**config.mk**
```make
export PLATFORM = asap7
export DESIGN_NAME = uart_rx_param
export DESIGN_NICKNAME = d
export VERILOG_FILES = /design/src/rtl/uart_rx_param.sv
export SDC_FILE = /design/constraint.sdc
export NUM_CORES = 1
export LEC_CHECK = 0
export ABC_AREA = 1
export BUFFER_PORTS_ARGS = -buffer_cell BUFx4_ASAP7_75t_R
export CORE_MARGIN = 2
export CORE_UTILIZATION = 45
export CORNER = WC
export DETAILED_ROUTE_END_ITERATION = 12
export HOLD_SLACK_MARGIN = 8.0
export PLACE_DENSITY = 0.73
export RECOVER_POWER = 100
export SLEW_MARGIN = 0
export SYNTH_ARGS = -nofsm -noshare
export SYNTH_HDL_FRONTEND = slang
export SYNTH_SLANG_ARGS = --single-unit
```
**constraint.sdc**
```tcl
# times in ps, capacitances in fF
create_clock -name clk -period 320 [get_ports clk]
set_input_delay 48 -clock clk [delete_from_list [all_inputs] [get_ports clk]]
set_output_delay 48 -clock clk [all_outputs]
set_load 5 [all_outputs]
```
**src/rtl/uart_rx_param.sv**
```systemverilog
// Parametrised UART receiver: 2-flop rx synchroniser, mid-bit start validation,
// configurable data width / parity / stop bits, valid/ready word delivery with
// parity, framing and sticky overrun flags.
module uart_rx_param #(
  parameter int unsigned CLOCKS_PER_PULSE = 16,
  parameter int unsigned DATA_BITS        = 8,
  parameter int unsigned PARITY           = 0,
  parameter int unsigned STOP_BITS        = 1
) (
  input  logic                 clk,
  input  logic                 rst,
  input  logic                 rx,
  input  logic                 err_clr,
  input  logic                 ready,
  output logic                 valid,
  output logic [DATA_BITS-1:0] data_out,
  output logic                 parity_err,
  output logic                 frame_err,
  output logic                 overrun,
  output logic                 busy
);

  localparam int unsigned CW = $clog2(CLOCKS_PER_PULSE);
  localparam int unsigned BW = $clog2(DATA_BITS + 1);

  localparam logic [CW-1:0] C_HALF  = CW'(CLOCKS_PER_PULSE / 2 - 1);
  localparam logic [CW-1:0] C_LAST  = CW'(CLOCKS_PER_PULSE - 1);
  localparam logic [CW-1:0] C_ONE   = CW'(1);
  localparam logic [BW-1:0] B_LAST  = BW'(DATA_BITS - 1);
  localparam logic [BW-1:0] B_ONE   = BW'(1);
  localparam logic          S_LAST  = 1'(STOP_BITS - 1);
  localparam logic          PAR_ODD = 1'(PARITY == 1);
  localparam logic          HAS_PAR = 1'(PARITY != 0);

  typedef enum logic [2:0] {
    IDLE   = 3'd0,
    START  = 3'd1,
    DATA   = 3'd2,
    PAR    = 3'd3,
    STOP   = 3'd4
  } state_t;

  state_t               state, state_nxt;
  logic [CW-1:0]        c, c_nxt;
  logic [BW-1:0]        bit_idx, bit_nxt;
  logic                 stop_idx, stop_nxt;
  logic [DATA_BITS-1:0] shift, shift_nxt;
  logic                 perr, perr_nxt;
  logic                 ferr, ferr_nxt;
  logic                 complete;

  logic                 valid_nxt;
  logic [DATA_BITS-1:0] data_nxt;
  logic                 parity_err_nxt;
  logic                 frame_err_nxt;
  logic                 overrun_nxt;
  logic                 busy_nxt;

  logic                 rx_meta;
  logic                 rx_s;
  logic [1:0]           sync_vld;
  logic                 armed;

  // Synchroniser and arming; the reset preset of the flops is not evidence of an
  // idle line, so arming waits until rx_s carries a real sample of rx.
  always_ff @(posedge clk) begin
    if (rst) begin
      rx_meta  <= 1'b1;
      rx_s     <= 1'b1;
      sync_vld <= 2'b00;
      armed    <= 1'b0;
    end else begin
      rx_meta  <= rx;
      rx_s     <= rx_meta;
      sync_vld <= {sync_vld[0], 1'b1};
      if (sync_vld[1] && rx_s) begin
        armed <= 1'b1;
      end
    end
  end

  // State, datapath and output registers.
  always_ff @(posedge clk) begin
    if (rst) begin
      state      <= IDLE;
      c          <= '0;
      bit_idx    <= '0;
      stop_idx   <= 1'b0;
      shift      <= '0;
      perr       <= 1'b0;
      ferr       <= 1'b0;
      valid      <= 1'b0;
      data_out   <= '0;
      parity_err <= 1'b0;
      frame_err  <= 1'b0;
      overrun    <= 1'b0;
      busy       <= 1'b0;
    end else begin
      state      <= state_nxt;
      c          <= c_nxt;
      bit_idx    <= bit_nxt;
      stop_idx   <= stop_nxt;
      shift      <= shift_nxt;
      perr       <= perr_nxt;
      ferr       <= ferr_nxt;
      valid      <= valid_nxt;
      data_out   <= data_nxt;
      parity_err <= parity_err_nxt;
      frame_err  <= frame_err_nxt;
      overrun    <= overrun_nxt;
      busy       <= busy_nxt;
    end
  end

  // Frame sequencing: bit-clock counting and mid-bit / end-of-period sampling.
  always_comb begin
    state_nxt = state;
    c_nxt     = c;
    bit_nxt   = bit_idx;
    stop_nxt  = stop_idx;
    shift_nxt = shift;
    perr_nxt  = perr;
    ferr_nxt  = ferr;
    complete  = 1'b0;

    case (state)
      IDLE: begin
        if (armed && !rx_s) begin
          state_nxt = START;
          c_nxt     = '0;
        end
      end

      START: begin
        if (c == C_HALF) begin
          c_nxt = '0;
          if (!rx_s) begin
            state_nxt = DATA;
            bit_nxt   = '0;
            perr_nxt  = 1'b0;
            ferr_nxt  = 1'b0;
          end else begin
            state_nxt = IDLE;
          end
        end else begin
          c_nxt = c + C_ONE;
        end
      end

      DATA: begin
        if (c == C_LAST) begin
          c_nxt     = '0;
          shift_nxt = {rx_s, shift[DATA_BITS-1:1]};
          bit_nxt   = bit_idx + B_ONE;
          if (bit_idx == B_LAST) begin
            state_nxt = HAS_PAR ? PAR : STOP;
            stop_nxt  = 1'b0;
          end
        end else begin
          c_nxt = c + C_ONE;
        end
      end

      PAR: begin
        if (c == C_LAST) begin
          c_nxt     = '0;
          perr_nxt  = ((^shift) ^ rx_s) != PAR_ODD;
          state_nxt = STOP;
        end else begin
          c_nxt = c + C_ONE;
        end
      end

      STOP: begin
        if (c == C_LAST) begin
          c_nxt    = '0;
          ferr_nxt = ferr | ~rx_s;
          if (stop_idx == S_LAST) begin
            state_nxt = IDLE;
            complete  = 1'b1;
          end else begin
            stop_nxt = 1'b1;
          end
        end else begin
          c_nxt = c + C_ONE;
        end
      end

      default: begin
        state_nxt = IDLE;
        c_nxt     = '0;
      end
    endcase
  end

  // Word delivery, handshake and sticky overrun.
  always_comb begin
    valid_nxt      = valid;
    data_nxt       = data_out;
    parity_err_nxt = parity_err;
    frame_err_nxt  = frame_err;
    overrun_nxt    = overrun & ~err_clr;
    busy_nxt       = (state_nxt != IDLE);

    if (complete) begin
      if (!valid || ready) begin
        valid_nxt      = 1'b1;
        data_nxt       = shift;
        parity_err_nxt = perr;
        frame_err_nxt  = ferr_nxt;
      end else begin
        overrun_nxt = 1'b1;
      end
    end else if (valid && ready) begin
      valid_nxt = 1'b0;
    end
  end

endmodule

```
### Yosys cells after proc, flatten, opt, wreduce, memory -nomap -nowiden

Cells that the tools add are included.

| storage, ports and cells | value |
|---|---|
| word-level logic and storage cells | 99 |
| flip-flop bits (word level) | 40 |
| output and inout port bits | 13 |

| cells by class | value |
|---|---|
| equality and inequality tests | 15 |
| reductions and logical operators | 20 |
| bitwise logic cells | 5 |
| muxes and demuxes | 39 |
| add/sub/neg operators | 2 |

Operator list:

| kind | number |
|---|---|
| 4-bit 2-to-1 mux | 6 |
| 3-bit 2-to-1 mux | 7 |
| 1-bit 2-to-1 mux | 19 |
| 3-bit one-hot mux with 5 select lines | 1 |
| 2-bit inequality test (second input constant) | 7 |
| 4-bit one-hot mux with 3 select lines | 1 |
| 4-bit AND reduction | 3 |
| 4-bit by 1-bit adder with 4-bit output (second input constant) | 2 |
| 4-bit by 3-bit == test with 1-bit output (second input constant) | 2 |
| 4-bit one-hot mux with 2 select lines | 1 |
| 2-bit nonzero test | 4 |
| 8-bit parity | 1 |
| 3-bit by 2-bit == test with 1-bit output (second input constant) | 2 |
| 1-bit one-hot mux with 2 select lines | 3 |
| 2-bit AND reduction | 3 |
| 4-bit == test (second input constant) | 1 |
| 3-bit by 1-bit == test with 1-bit output (second input constant) | 1 |
| 3-bit == test (second input constant) | 1 |
| 1-bit logical AND | 3 |
| 3-bit zero test | 1 |
| 3-bit nonzero test | 1 |
| 3-bit OR reduction | 1 |
| 1-bit zero test | 2 |
| 2-bit 2-to-1 mux | 1 |
| other kinds (6) | 7 |

### Longest topological paths before layout

Gate-level depths: netlist of run 1.

| depth | value |
|---|---|
| word-level depth | 5 |
| mapped depth | 8 |
| gate-level depth less buffers | 8 |

### Worst setup path after synthesis of run 1

Ideal clock, no wire load.

| path | value |
|---|---|
| path kind | register to register |
| start | register c[0] |
| end | register bit_idx[0] |
| stages on the path, launching flop included | 8 |
| required time | 290.0 ps |
| buffers on the path | 0 |
| setup time | 30.0 ps |
| path slack | -45.7 ps |
| arrival time | 335.6 ps |
| path through | DFFHQNx1 > NOR2x2 > AND2x4 > NAND2x1 > NOR3x2 > NOR2x1 > NOR2x1 > NOR3x2 |

| on the way | value |
|---|---|
| word-level cells in the longest chain between the ends | 3 |
| elaborated cells on any way between the ends | 5 |
| classes of those cells | eq/ne (4); reduce/logical (1) |

RTL lines:

| what | line | text |
|---|---|---|
| from (decl) | 44 | `logic [CW-1:0] c, c_nxt;` |
| from (signal assigned) | 100 | `c <= c_nxt;` |
| 4-bit == test or 4-bit by 3-bit == test with 1-bit output (tied branches) | 151, 135 |  |
| 2-bit inequality test (no source line) | - |  |
| 4-bit AND reduction (no source line) * | - |  |
| to (signal assigned) | 101 | `bit_idx <= bit_nxt;` |
| to (decl) | 45 | `logic [BW-1:0] bit_idx, bit_nxt;` |

Mark *: on every way between the ends. The rest lies on a longest branch, timed or not.
A chain may end at the register's enable or synchronous reset.

### Worst setup path in the final report of run 1

| path | value |
|---|---|
| start | register c[0] |
| end | register state[1] |

| on the way | value |
|---|---|
| word-level cells in the longest chain between the ends | 3 |
| elaborated cells on any way between the ends | 7 |
| classes of those cells | eq/ne (2); mux (5) |

RTL lines:

| what | line | text |
|---|---|---|
| 4-bit == test or 4-bit by 3-bit == test with 1-bit output (tied branches) | - |  |
| 3-bit 2-to-1 mux, on equally long branches | - |  |
| 3-bit one-hot mux with 5 select lines * | 126 | `case (state)` |
| to (signal assigned) | 99 | `state <= state_nxt;` |
| to (decl) | 43 | `state_t state, state_nxt;` |

Marked as above.

==> impl_metrics.toml, run 1 <==
[final_layout]
multi_input_area_um2 = 14.9
syn_to_final_growth_pct = 31.5
drive_gt1_share_pct = 42.3
nFillCells = 304
final_area_um2 = 36.4
nets = 280
antenna_cells = 0
regArea_um2 = 11.4

[routing]
avgViaCountPerCell = 5.62
wl_per_cell_um = 1.44
final_antenna_net_count = 0
post-route-drc-count = 0
wl_um = 475
dr.pass1.iters = 3
vias = 1855
drt-initial-drc-count = 50

[power]
pwr-share-clk_pct = 37.2
p_sw_share_pct = 21.2
combinationalPowerShare_pct = 4.9
p_seq_share_pct = 58.0
intPower_w = 0.000155
p_leak_nw = 586
power.density_nw_per_um2 = 5400
ir_worst_vdd_uv = 1710
power.switching_w = 0.0000418

[timing]
fmax_mhz = 2780
worst_pin_slew_ps = 147
setup_viol = 33
rsz0062_at_grt = "true"
slew_headroom_pct = 53.9
whs_ps = 14.9
slew_viol_final = 0
skew_ps = 8.97
min_period_ps = 360
min_period_over_period_pct = 112
hold_viol_final = 0
worst_slack_ps = -39.7

[critical_path]
cp-end-kind = "register"
startpoint_type = "register"
arrival_ps = 415
worstPathRequired_ps = 375
crit_type = "register to register"
critPathMaxFanout = 4
reg2regPathDepth = 9

[run_status]
outcome = "finished, violations left"
violations = "setup timing"

[die]
initial_core_util_pct = 47.1
fp.dieH_um = 11.8
ios = 18
num_rows = 28
die_width_um = 11.8
coreArea_um2 = 58.8
die-area_um2 = 140

[synth]
seq_area_frac_synth_pct = 41.0
synthFlopType = "DFFHQNx1"
synth_seq_cells = 39
synth-warning-count = 1
synth_fp_nets = 216
syn-cell-area_um2 = 27.7
synthArstFlopShare_pct = 0
synth_cells = 211
avgSynthCellArea_um2 = 0.131
yosysUniqueCellTypes = 24

[clock_tree]
clkTransAtPathRegs_ps = 51
clk_latency_ps = 81
htreeDepth = 2
ctsLongestPathBuffers = 2
clock_sinks = 39
root_buffer = "BUFx2"
cts_buffers = 5
cts_tree = "done"

[place]
dpl.hpwl_um = 347
post_dp_cell_area_um2 = 34.0
place.gp.congestion = 0.568
portBuffers = 17

[min_path]
hold_path_class = "input pin to register"
hold_depth = 3

[global_route]
grt_pass1_vias = 1745
grtUsageTotal_pct = 4.36
grt_max_degree = 29
grt_pass1_wl_um = 784
overflow = 0

[run]
cap_violations = 0
worst max-delay path, stage by stage, from the launching register on:
cell      delay, ps
DFFHQNx1        100
NOR2x2           27
AND2x4           37
NAND2x2          30
BUFx6f           36
INVx4            13
NAND2x1          17
INVx1            20
OA21x2           39
AOI21x1          17
sequential cells by signal, indices dropped and copies added (netlist names), 2 cells and up:
| signal | count |
|---|---|
| data_out | 8 |
| shift | 8 |
| state | 3 |
| c | 4 |
| sync_vld | 2 |
| bit_idx | 4 |
area by class of cell:
type | count | share of cell area [%]
flip-flops and latches | 39 | 31.2
clock buffers | 6 | 2.20
well taps | 56 | 4.48
multi-input cells | 132 | 40.9
repair buffers | 64 | 16.7
inverters | 33 | 4.48
logic make-up after synthesis:
logic type / after synthesis / synth area share (%)
xor gates and xnor gates: 9 / 5.21
DFF: 39 / 41.0
buffers and inverters: 40 / 7.79
AOI/OAI and AO/OA: 62 / 23.3
and+or+nand+nor: 61 / 22.7
layer usage:
metal	vias to the layer above	GRT usage, %	wire (um)
M1	799	-	-
M2	958	9.89	195
M3	83	8.25	218
M5	0	1.78	17
M7	-	0	0
M4	15	1.36	44
M6	0	0	0
power by group through the flow:
stage	Sequential, W	Combinational, W	Clock (W)
after global routing	0.000114	0.00000999	0.0000769
after detailed placement	0.000119	0.00000901	0
after global placement	0.000119	0.00000895	0
after CTS	0.000114	0.00000942	0.0000736
final	0.000114	0.00000956	0.0000732
after floorplan	0.000119	0.00000667	0
cell usage after synthesis, types with 3 or more instances:
cell,number,share of area [%]
DFFHQNx1,39,41
INVx1,30,4.7
AOI21x1,28,12
AO21x1,24,7.6
NAND2x1,19,6.0
NOR2x1,12,3.8
AND3x1,9,2.8
OR3x1,7,2.2
XOR2x2,7,4.1
OA21x2,5,1.8
OAI21x1,5,2.1
AND2x2,4,1.3
BUFx2,4,1.1
INVx2,3,0.63
stage by stage:
stage | instances | util (%) | TNS, ps | total power, W | setup WS, ps
2_1_floorplan | 211 | - | -803 | 0.000126 | -35.7
3_3_place_gp | 318 | 57.8 | -677 | 0.000128 | -29.7
3_5_place_dp | 318 | 57.8 | -810 | 0.000128 | -35.9
4_1_cts | 329 | 61.5 | -865 | 0.000197 | -35.8
5_1_grt | 330 | 62.0 | -1200 | 0.000201 | -49.0
6_report | 330 | 62.0 | -886 | 0.000197 | -39.7
worst paths after layout:
kind | start | end | slack (ps)
setup / recovery | c[0]$_SDFFE_PP0P_ | state[1]$_SDFF_PP0_ | -40
setup reg to reg | c[0]$_SDFFE_PP0P_ | state[1]$_SDFF_PP0_ | -40
hold reg to reg | rx_meta$_SDFF_PP1_ | rx_s$_SDFF_PP1_ | 69
hold / removal | err_clr | overrun$_SDFF_PP0_ | 15
cell usage in the layout, fill, tap and decap left out, types with 6 or more instances in the layout:
cell,instances
BUFx4,17
BUFx2,33
AOI21x1,28
DFFHQNx1,39
BUFx6f,11
AO21x1,23
XOR2x2,7
INVx2,6
NOR2x1,10
BUFx3,8
INVx1,24
AND3x1,6
NAND2x1,15
OR3x1,7
what timing repair did:
action / 4_1_cts / 5_1_grt
gates resized for setup: 26 / 6
setup buffers: 4 / 1
setup endpoints to repair: 33 / 34
hold buffers: 1 / 0
pin swaps: 28 / 6
hold endpoints to repair: 1 / 0
Note: power is estimated with default switching activity, not from simulation.
==> run 2: changes to the inputs <==
Settings changed: ABC_AREA 1 to not set.
==> run 2 against run 1 <==
Against the previous run: clock power down 9.7%; highest routed layer unchanged; worst setup slack worse by 40 ps; the run still ends with setup timing unresolved; largest power group unchanged; count of clock-buffer cells in the layout up 1; total power down 3.7%.
==> impl_metrics.toml, run 2 <==
[run_status]
outcome = "finished, violations left"
violations = "setup timing"

[synth]
synth-warning-count = 1
synth_top_area_cell = "DFFHQNx1"
synth.most_common_cell = "DFFHQNx1"
yosysUniqueCellTypes = 30
synthFlopType = "DFFHQNx1"
netlist_top_cells_count = "39 x DFFHQNx1, 33 x INVx1, 22 x NAND2x1"
synthArstFlopShare_pct = 0
synth_compound_area_share_pct = 17.1
synth_cells = 219
synthSimpleGateAreaFrac_pct = 22.2
syn-cell-area_um2 = 28.4
avgSynthCellArea_um2 = 0.129
synthAdderAreaFrac_pct = 0
synth_largest_type_area_fraction_pct = 40.1
seq_area_frac_synth_pct = 40.1
synth_comb_area_leader = "simple AND/OR/NAND/NOR gates"
synth_seq_cells = 39
synth_fp_nets = 224
synthXorXnorAreaFrac_pct = 6.79
ys_top_cells_by_area = "DFFHQNx1 40%, OA211x2 7.8%, NAND2x1 6.8%"

[final_layout]
final_area_um2 = 34.2
syn_to_final_growth_pct = 20.5
nFillCells = 303
stdcell_count = 325
layout_common_cells = "39 x DFFHQNx1, 39 x BUFx2, 33 x INVx1"
antenna_cells = 0
nets = 273
reg_top3 = "data_out (8), shift (8)"
drive_gt1_share_pct = 48.3

[timing]
hold_viol_final = 0
fmax_mhz = 2500
skew_ps = 8.16
rsz0062_at_grt = "true"
slew_headroom_pct = 59.7
worst_pin_slew_ps = 129
worst_slack_ps = -79.4
slew_viol_final = 0
min_period_ps = 399
min_period_over_period_pct = 125
setup_viol = 34

[critical_path]
cp-end-kind = "register"
cp_common_cell = "OR4x2"
crit_family = "simple AND/OR/NAND/NOR gates"
arrival_ps = 458
path_cells = "OR4x2 -> OR4x2 -> OR2x6 -> NAND2x1 -> OA211x2"
crit_buf_inv = 0
critPathMaxFanout = 13
cpPeakStageDelay_ps = 98
worstPathRequired_ps = 379
startpoint_type = "register"
cp_slowest_cell = "DFFHQNx1"
crit_type = "register to register"

[place]
post_dp_cell_area_um2 = 32.1
dpl.cell_count = 304
place.gp.congestion = 0.511
dpl.hpwl_um = 342
portBuffers = 17
dp_slack_ps = -76.1

[routing]
dr.pass1.iters = 2
drt-initial-drc-count = 58
wl_per_cell_um = 1.49
wl_um = 484
final_antenna_net_count = 0
vias = 1906
post-route-drc-count = 0
avgViaCountPerCell = 5.86

[die]
die_width_um = 11.9
num_rows = 28
fp.dieH_um = 11.9
coreArea_um2 = 59.6
ios = 18
die-area_um2 = 143
initial_core_util_pct = 47.6

[run]
cap_violations = 0

[clock_tree]
clk_latency_ps = 81
root_buffer = "BUFx2"
clkTransAtPathRegs_ps = 56
clock_sinks = 39
ctsLongestPathBuffers = 2
cts_buffers = 5
htreeDepth = 2
cts_tree = "done"

[global_route]
overflow = 0
grt_max_degree = 27
grt_pass1_vias = 1759
grtUsageTotal_pct = 4.26
grt_pass1_wl_um = 788

[power]
power.density_nw_per_um2 = 5550
p_leak_nw = 527
ir_worst_vdd_uv = 1920

[min_path]
hold_path_class = "input pin to register"
[run 2: worst reg2reg max path, stage by stage, from the launching register on]
cell,delay (ps)
DFFHQNx1,98
OR4x2,75
OR4x2,85
OR2x6,58
NAND2x1,22
OA211x2,41
[run 2: per-layer routing]
metal	GRT usage, %	part of all wire, %	wire length (um)	up-vias
M1	-	-	-	801
M2	10.4	46	222	1012
M3	7.42	43	208	87
M4	1.89	9.5	46	6
M5	1.23	1.4	7	0
M6	0	0	0	0
M7	0	0	0	-
[run 2: path summary, 6_finish.rpt]
| path | startpoint | to | slack, ps | cells after the start |
|---|---|---|---|---|
| max | c[0]$_SDFFE_PP0P_ | data_out[7]$_SDFFE_PP0P_ | -79 | 5 |
| min | err_clr | overrun$_SDFF_PP0_ | 27 | 4 |
| max reg2reg | c[0]$_SDFFE_PP0P_ | data_out[7]$_SDFFE_PP0P_ | -79 | 5 |
| min reg2reg | rx_meta$_SDFF_PP1_ | rx_s$_SDFF_PP1_ | 67 | 1 |
[run 2: cells by family after synthesis]
group           Yosys count
compound gates           41
xor+xnor                 12
buf+inv                  58
flops                    39
simple gates             69
[run 2: per-stage QoR]
stage | utilization [%] | hold slack [ps] | total power (W) | setup TNS, ps
final | 57.3 | 26.6 | 0.000190 | -1867
after global routing | 57.3 | 23.9 | 0.000195 | -2200
after CTS | 56.3 | 25.9 | 0.000190 | -1943
after detailed placement | 53.8 | 68.4 | 0.000128 | -1766
after global placement | 53.8 | 69.0 | 0.000128 | -1714
after floorplan | - | 64.4 | 0.000125 | -2617
[run 2: power by group]
group          internal [W]  switching, W  leakage [nW]
clock             0.0000283     0.0000378          11.9
sequential         0.000113   0.000000478           101
combinational    0.00000462    0.00000436           415
total              0.000146     0.0000426           527
[run 2: final cells by class]
cell class	count	area, um^2	area share (%)
well taps	56	1.63	4.78
clock buffers	7	0.685	2.01
inverters	33	1.44	4.22
clock inverters	1	0.0729	0.213
multi-input cells	122	13.2	38.6
repair buffers	67	5.79	16.9
flip-flops and latches	39	11.4	33.3
[run 2: what timing repair did]
| action | 4_1_cts | 5_1_grt |
|---|---|---|
| resized for setup | 6 | 10 |
| cloned | 0 | 1 |
| endpoints found under the hold margin | 3 | 0 |
| setup buffers | 5 | 4 |
| endpoints found under the setup margin | 34 | 34 |
| hold buffers | 3 | 0 |
| pin swaps | 4 | 6 |
==> run 3: changes to the inputs <==
Settings changed: GPL_TIMING_DRIVEN set to 0.
==> run 3 against run 2 <==
Against the previous run: the flow still finishes with violations (setup timing); via count rose by 2.8%; clock skew fell by 0.14 ps; final area rose by 2.4%; critical path type unchanged; highest routed layer unchanged.
==> impl_metrics.toml, run 3 (synthesis results as in run 2) <==
[clock_tree]
ctsLongestPathBuffers = 2
cts_tree = "done"
clock_sinks = 39
cts_buffers = 5
root_buffer = "BUFx2"
clk_latency_ps = 78
htreeDepth = 2
clkTransAtPathRegs_ps = 54

[die]
die-area_um2 = 143
die_width_um = 11.9
initial_core_util_pct = 47.6
coreArea_um2 = 59.6
fp.dieH_um = 11.9
num_rows = 28
ios = 18

[final_layout]
layout_common_cells = "39 x DFFHQNx1, 32 x INVx1, 26 x BUFx2"
final_area_um2 = 35.0
syn_to_final_growth_pct = 23.4
final_common_cell = "DFFHQNx1"
reg_top3 = "data_out (8), shift (8)"
drive_gt1_share_pct = 49.4
nets = 269
nFillCells = 292
antenna_cells = 0
postLayoutCoreUtil_pct = 58.7

[routing]
wl_um = 512
vias = 1960
dr.pass1.iters = 2
m4_length_um = 51
routed.top_layer = "M5"
final_antenna_net_count = 0
m2Wirelength_um = 216
post-route-drc-count = 0
wl_per_cell_um = 1.60
wl_m3_um = 233
avgViaCountPerCell = 6.11
drt-initial-drc-count = 48

[timing]
min_period_ps = 416
timing.setup.tns_ps = -2475
slew_viol_final = 0
hold_viol_final = 0
whs_ps = 12.5
rsz0062_at_grt = "true"
worst_pin_slew_ps = 81.6
setup_viol = 34
skew_ps = 8.02
fmax_mhz = 2400
slew_headroom_pct = 74.5
worst_slack_ps = -96.4
min_period_over_period_pct = 130

[critical_path]
crit_type = "register to register"
cp_slowest_cell = "DFFHQNx1"
cp-end-kind = "register"
cp_common_cell = "OR4x2"
path_cells = "OR4x2 -> OR4x2 -> OR2x6 -> BUFx12f -> NAND2x1 -> OA211x2"
cpPeakStageDelay_ps = 94
startpoint_type = "register"
critPathMaxFanout = 5
worstPathRequired_ps = 378
arrival_ps = 474

[power]
ir_worst_vdd_uv = 1450
fin_total_pwr_w = 0.000182
p_leak_nw = 572
power.density_nw_per_um2 = 5200

[global_route]
grt_pass1_vias = 1765
overflow = 0
grt_max_degree = 12
grt_pass1_wl_um = 832
grtUsageTotal_pct = 4.52

[run_status]
outcome = "finished, violations left"
violations = "setup timing"

[place]
dpl.hpwl_um = 328
place.gp.congestion = 0.518
portBuffers = 17
post_dp_cell_area_um2 = 32.1

[min_path]
hold_path_class = "input pin to register"

[run]
cap_violations = 0
-- run 3: cell types whose count changed in the layout (fill, tap and decap cells not counted), sizes merged --
cell,delta
INV,-1
BUF,-3
-- run 3: path summary, 6_finish.rpt --
path / end / cells after the start / slack [ps] / from
worst max-delay path: data_out[3]$_SDFFE_PP0P_ / 6 / -96 / c[2]$_SDFFE_PP0P_
worst min-delay path: bit_idx[0]$_SDFFE_PP0P_ / 3 / 12 / rst
worst max register to register: data_out[3]$_SDFFE_PP0P_ / 6 / -96 / c[2]$_SDFFE_PP0P_
worst min register to register: rx_s$_SDFF_PP1_ / 1 / 68 / rx_meta$_SDFF_PP1_
-- run 3: where the power goes --
group	switching (W)	internal [W]	total [W]
clock network	0.0000351	0.0000237	0.0000588
registers	0.000000591	0.000113	0.000114
logic	0.00000424	0.00000440	0.00000910
-- run 3: final cells by class --
class	count	area (um^2)	share of cell area (%)
timing repair buffer	52	5.23	15.0
tap	56	1.63	4.66
buffer	11	1.27	3.62
sequential	39	11.4	32.5
multi-input combinational	122	13.4	38.2
clock buffer	8	0.671	1.92
inverter	33	1.46	4.16
-- run 3: routing by layer --
metal | global-route usage (%) | vias to the layer above
M1 | - | 793
M2 | 10.8 | 1046
M3 | 8.20 | 106
M4 | 1.51 | 15
M5 | 1.58 | 0
M6 | 0 | 0
M7 | 0 | -
-- run 3: critical path, delay by kind of cell, from the launching register on --
kind | cells | cell delay [ps]
simple gates | 4 | 229
flops | 1 | 94
compound gates | 1 | 41
buf+inv | 1 | 31
-- run 3: repair_timing --
action | in CTS | in global routing
resized for setup | 20 | 7
pin swaps | 20 | 18
hold buffers | 2 | 1
setup endpoints to repair | 34 | 34
setup buffers | 23 | 7
endpoints found under the hold margin | 2 | 1
gates cloned | 2 | 1
-- run 3: through the flow --
| stage | worst slack [ps] | cells |
|---|---|---|
| after CTS | -95.6 | 317 |
| after global routing | -103 | 321 |
| final | -96.4 | 321 |
| after global placement | -168 | 292 |
| after detailed placement | -169 | 292 |
| after floorplan | -144 | 219 |
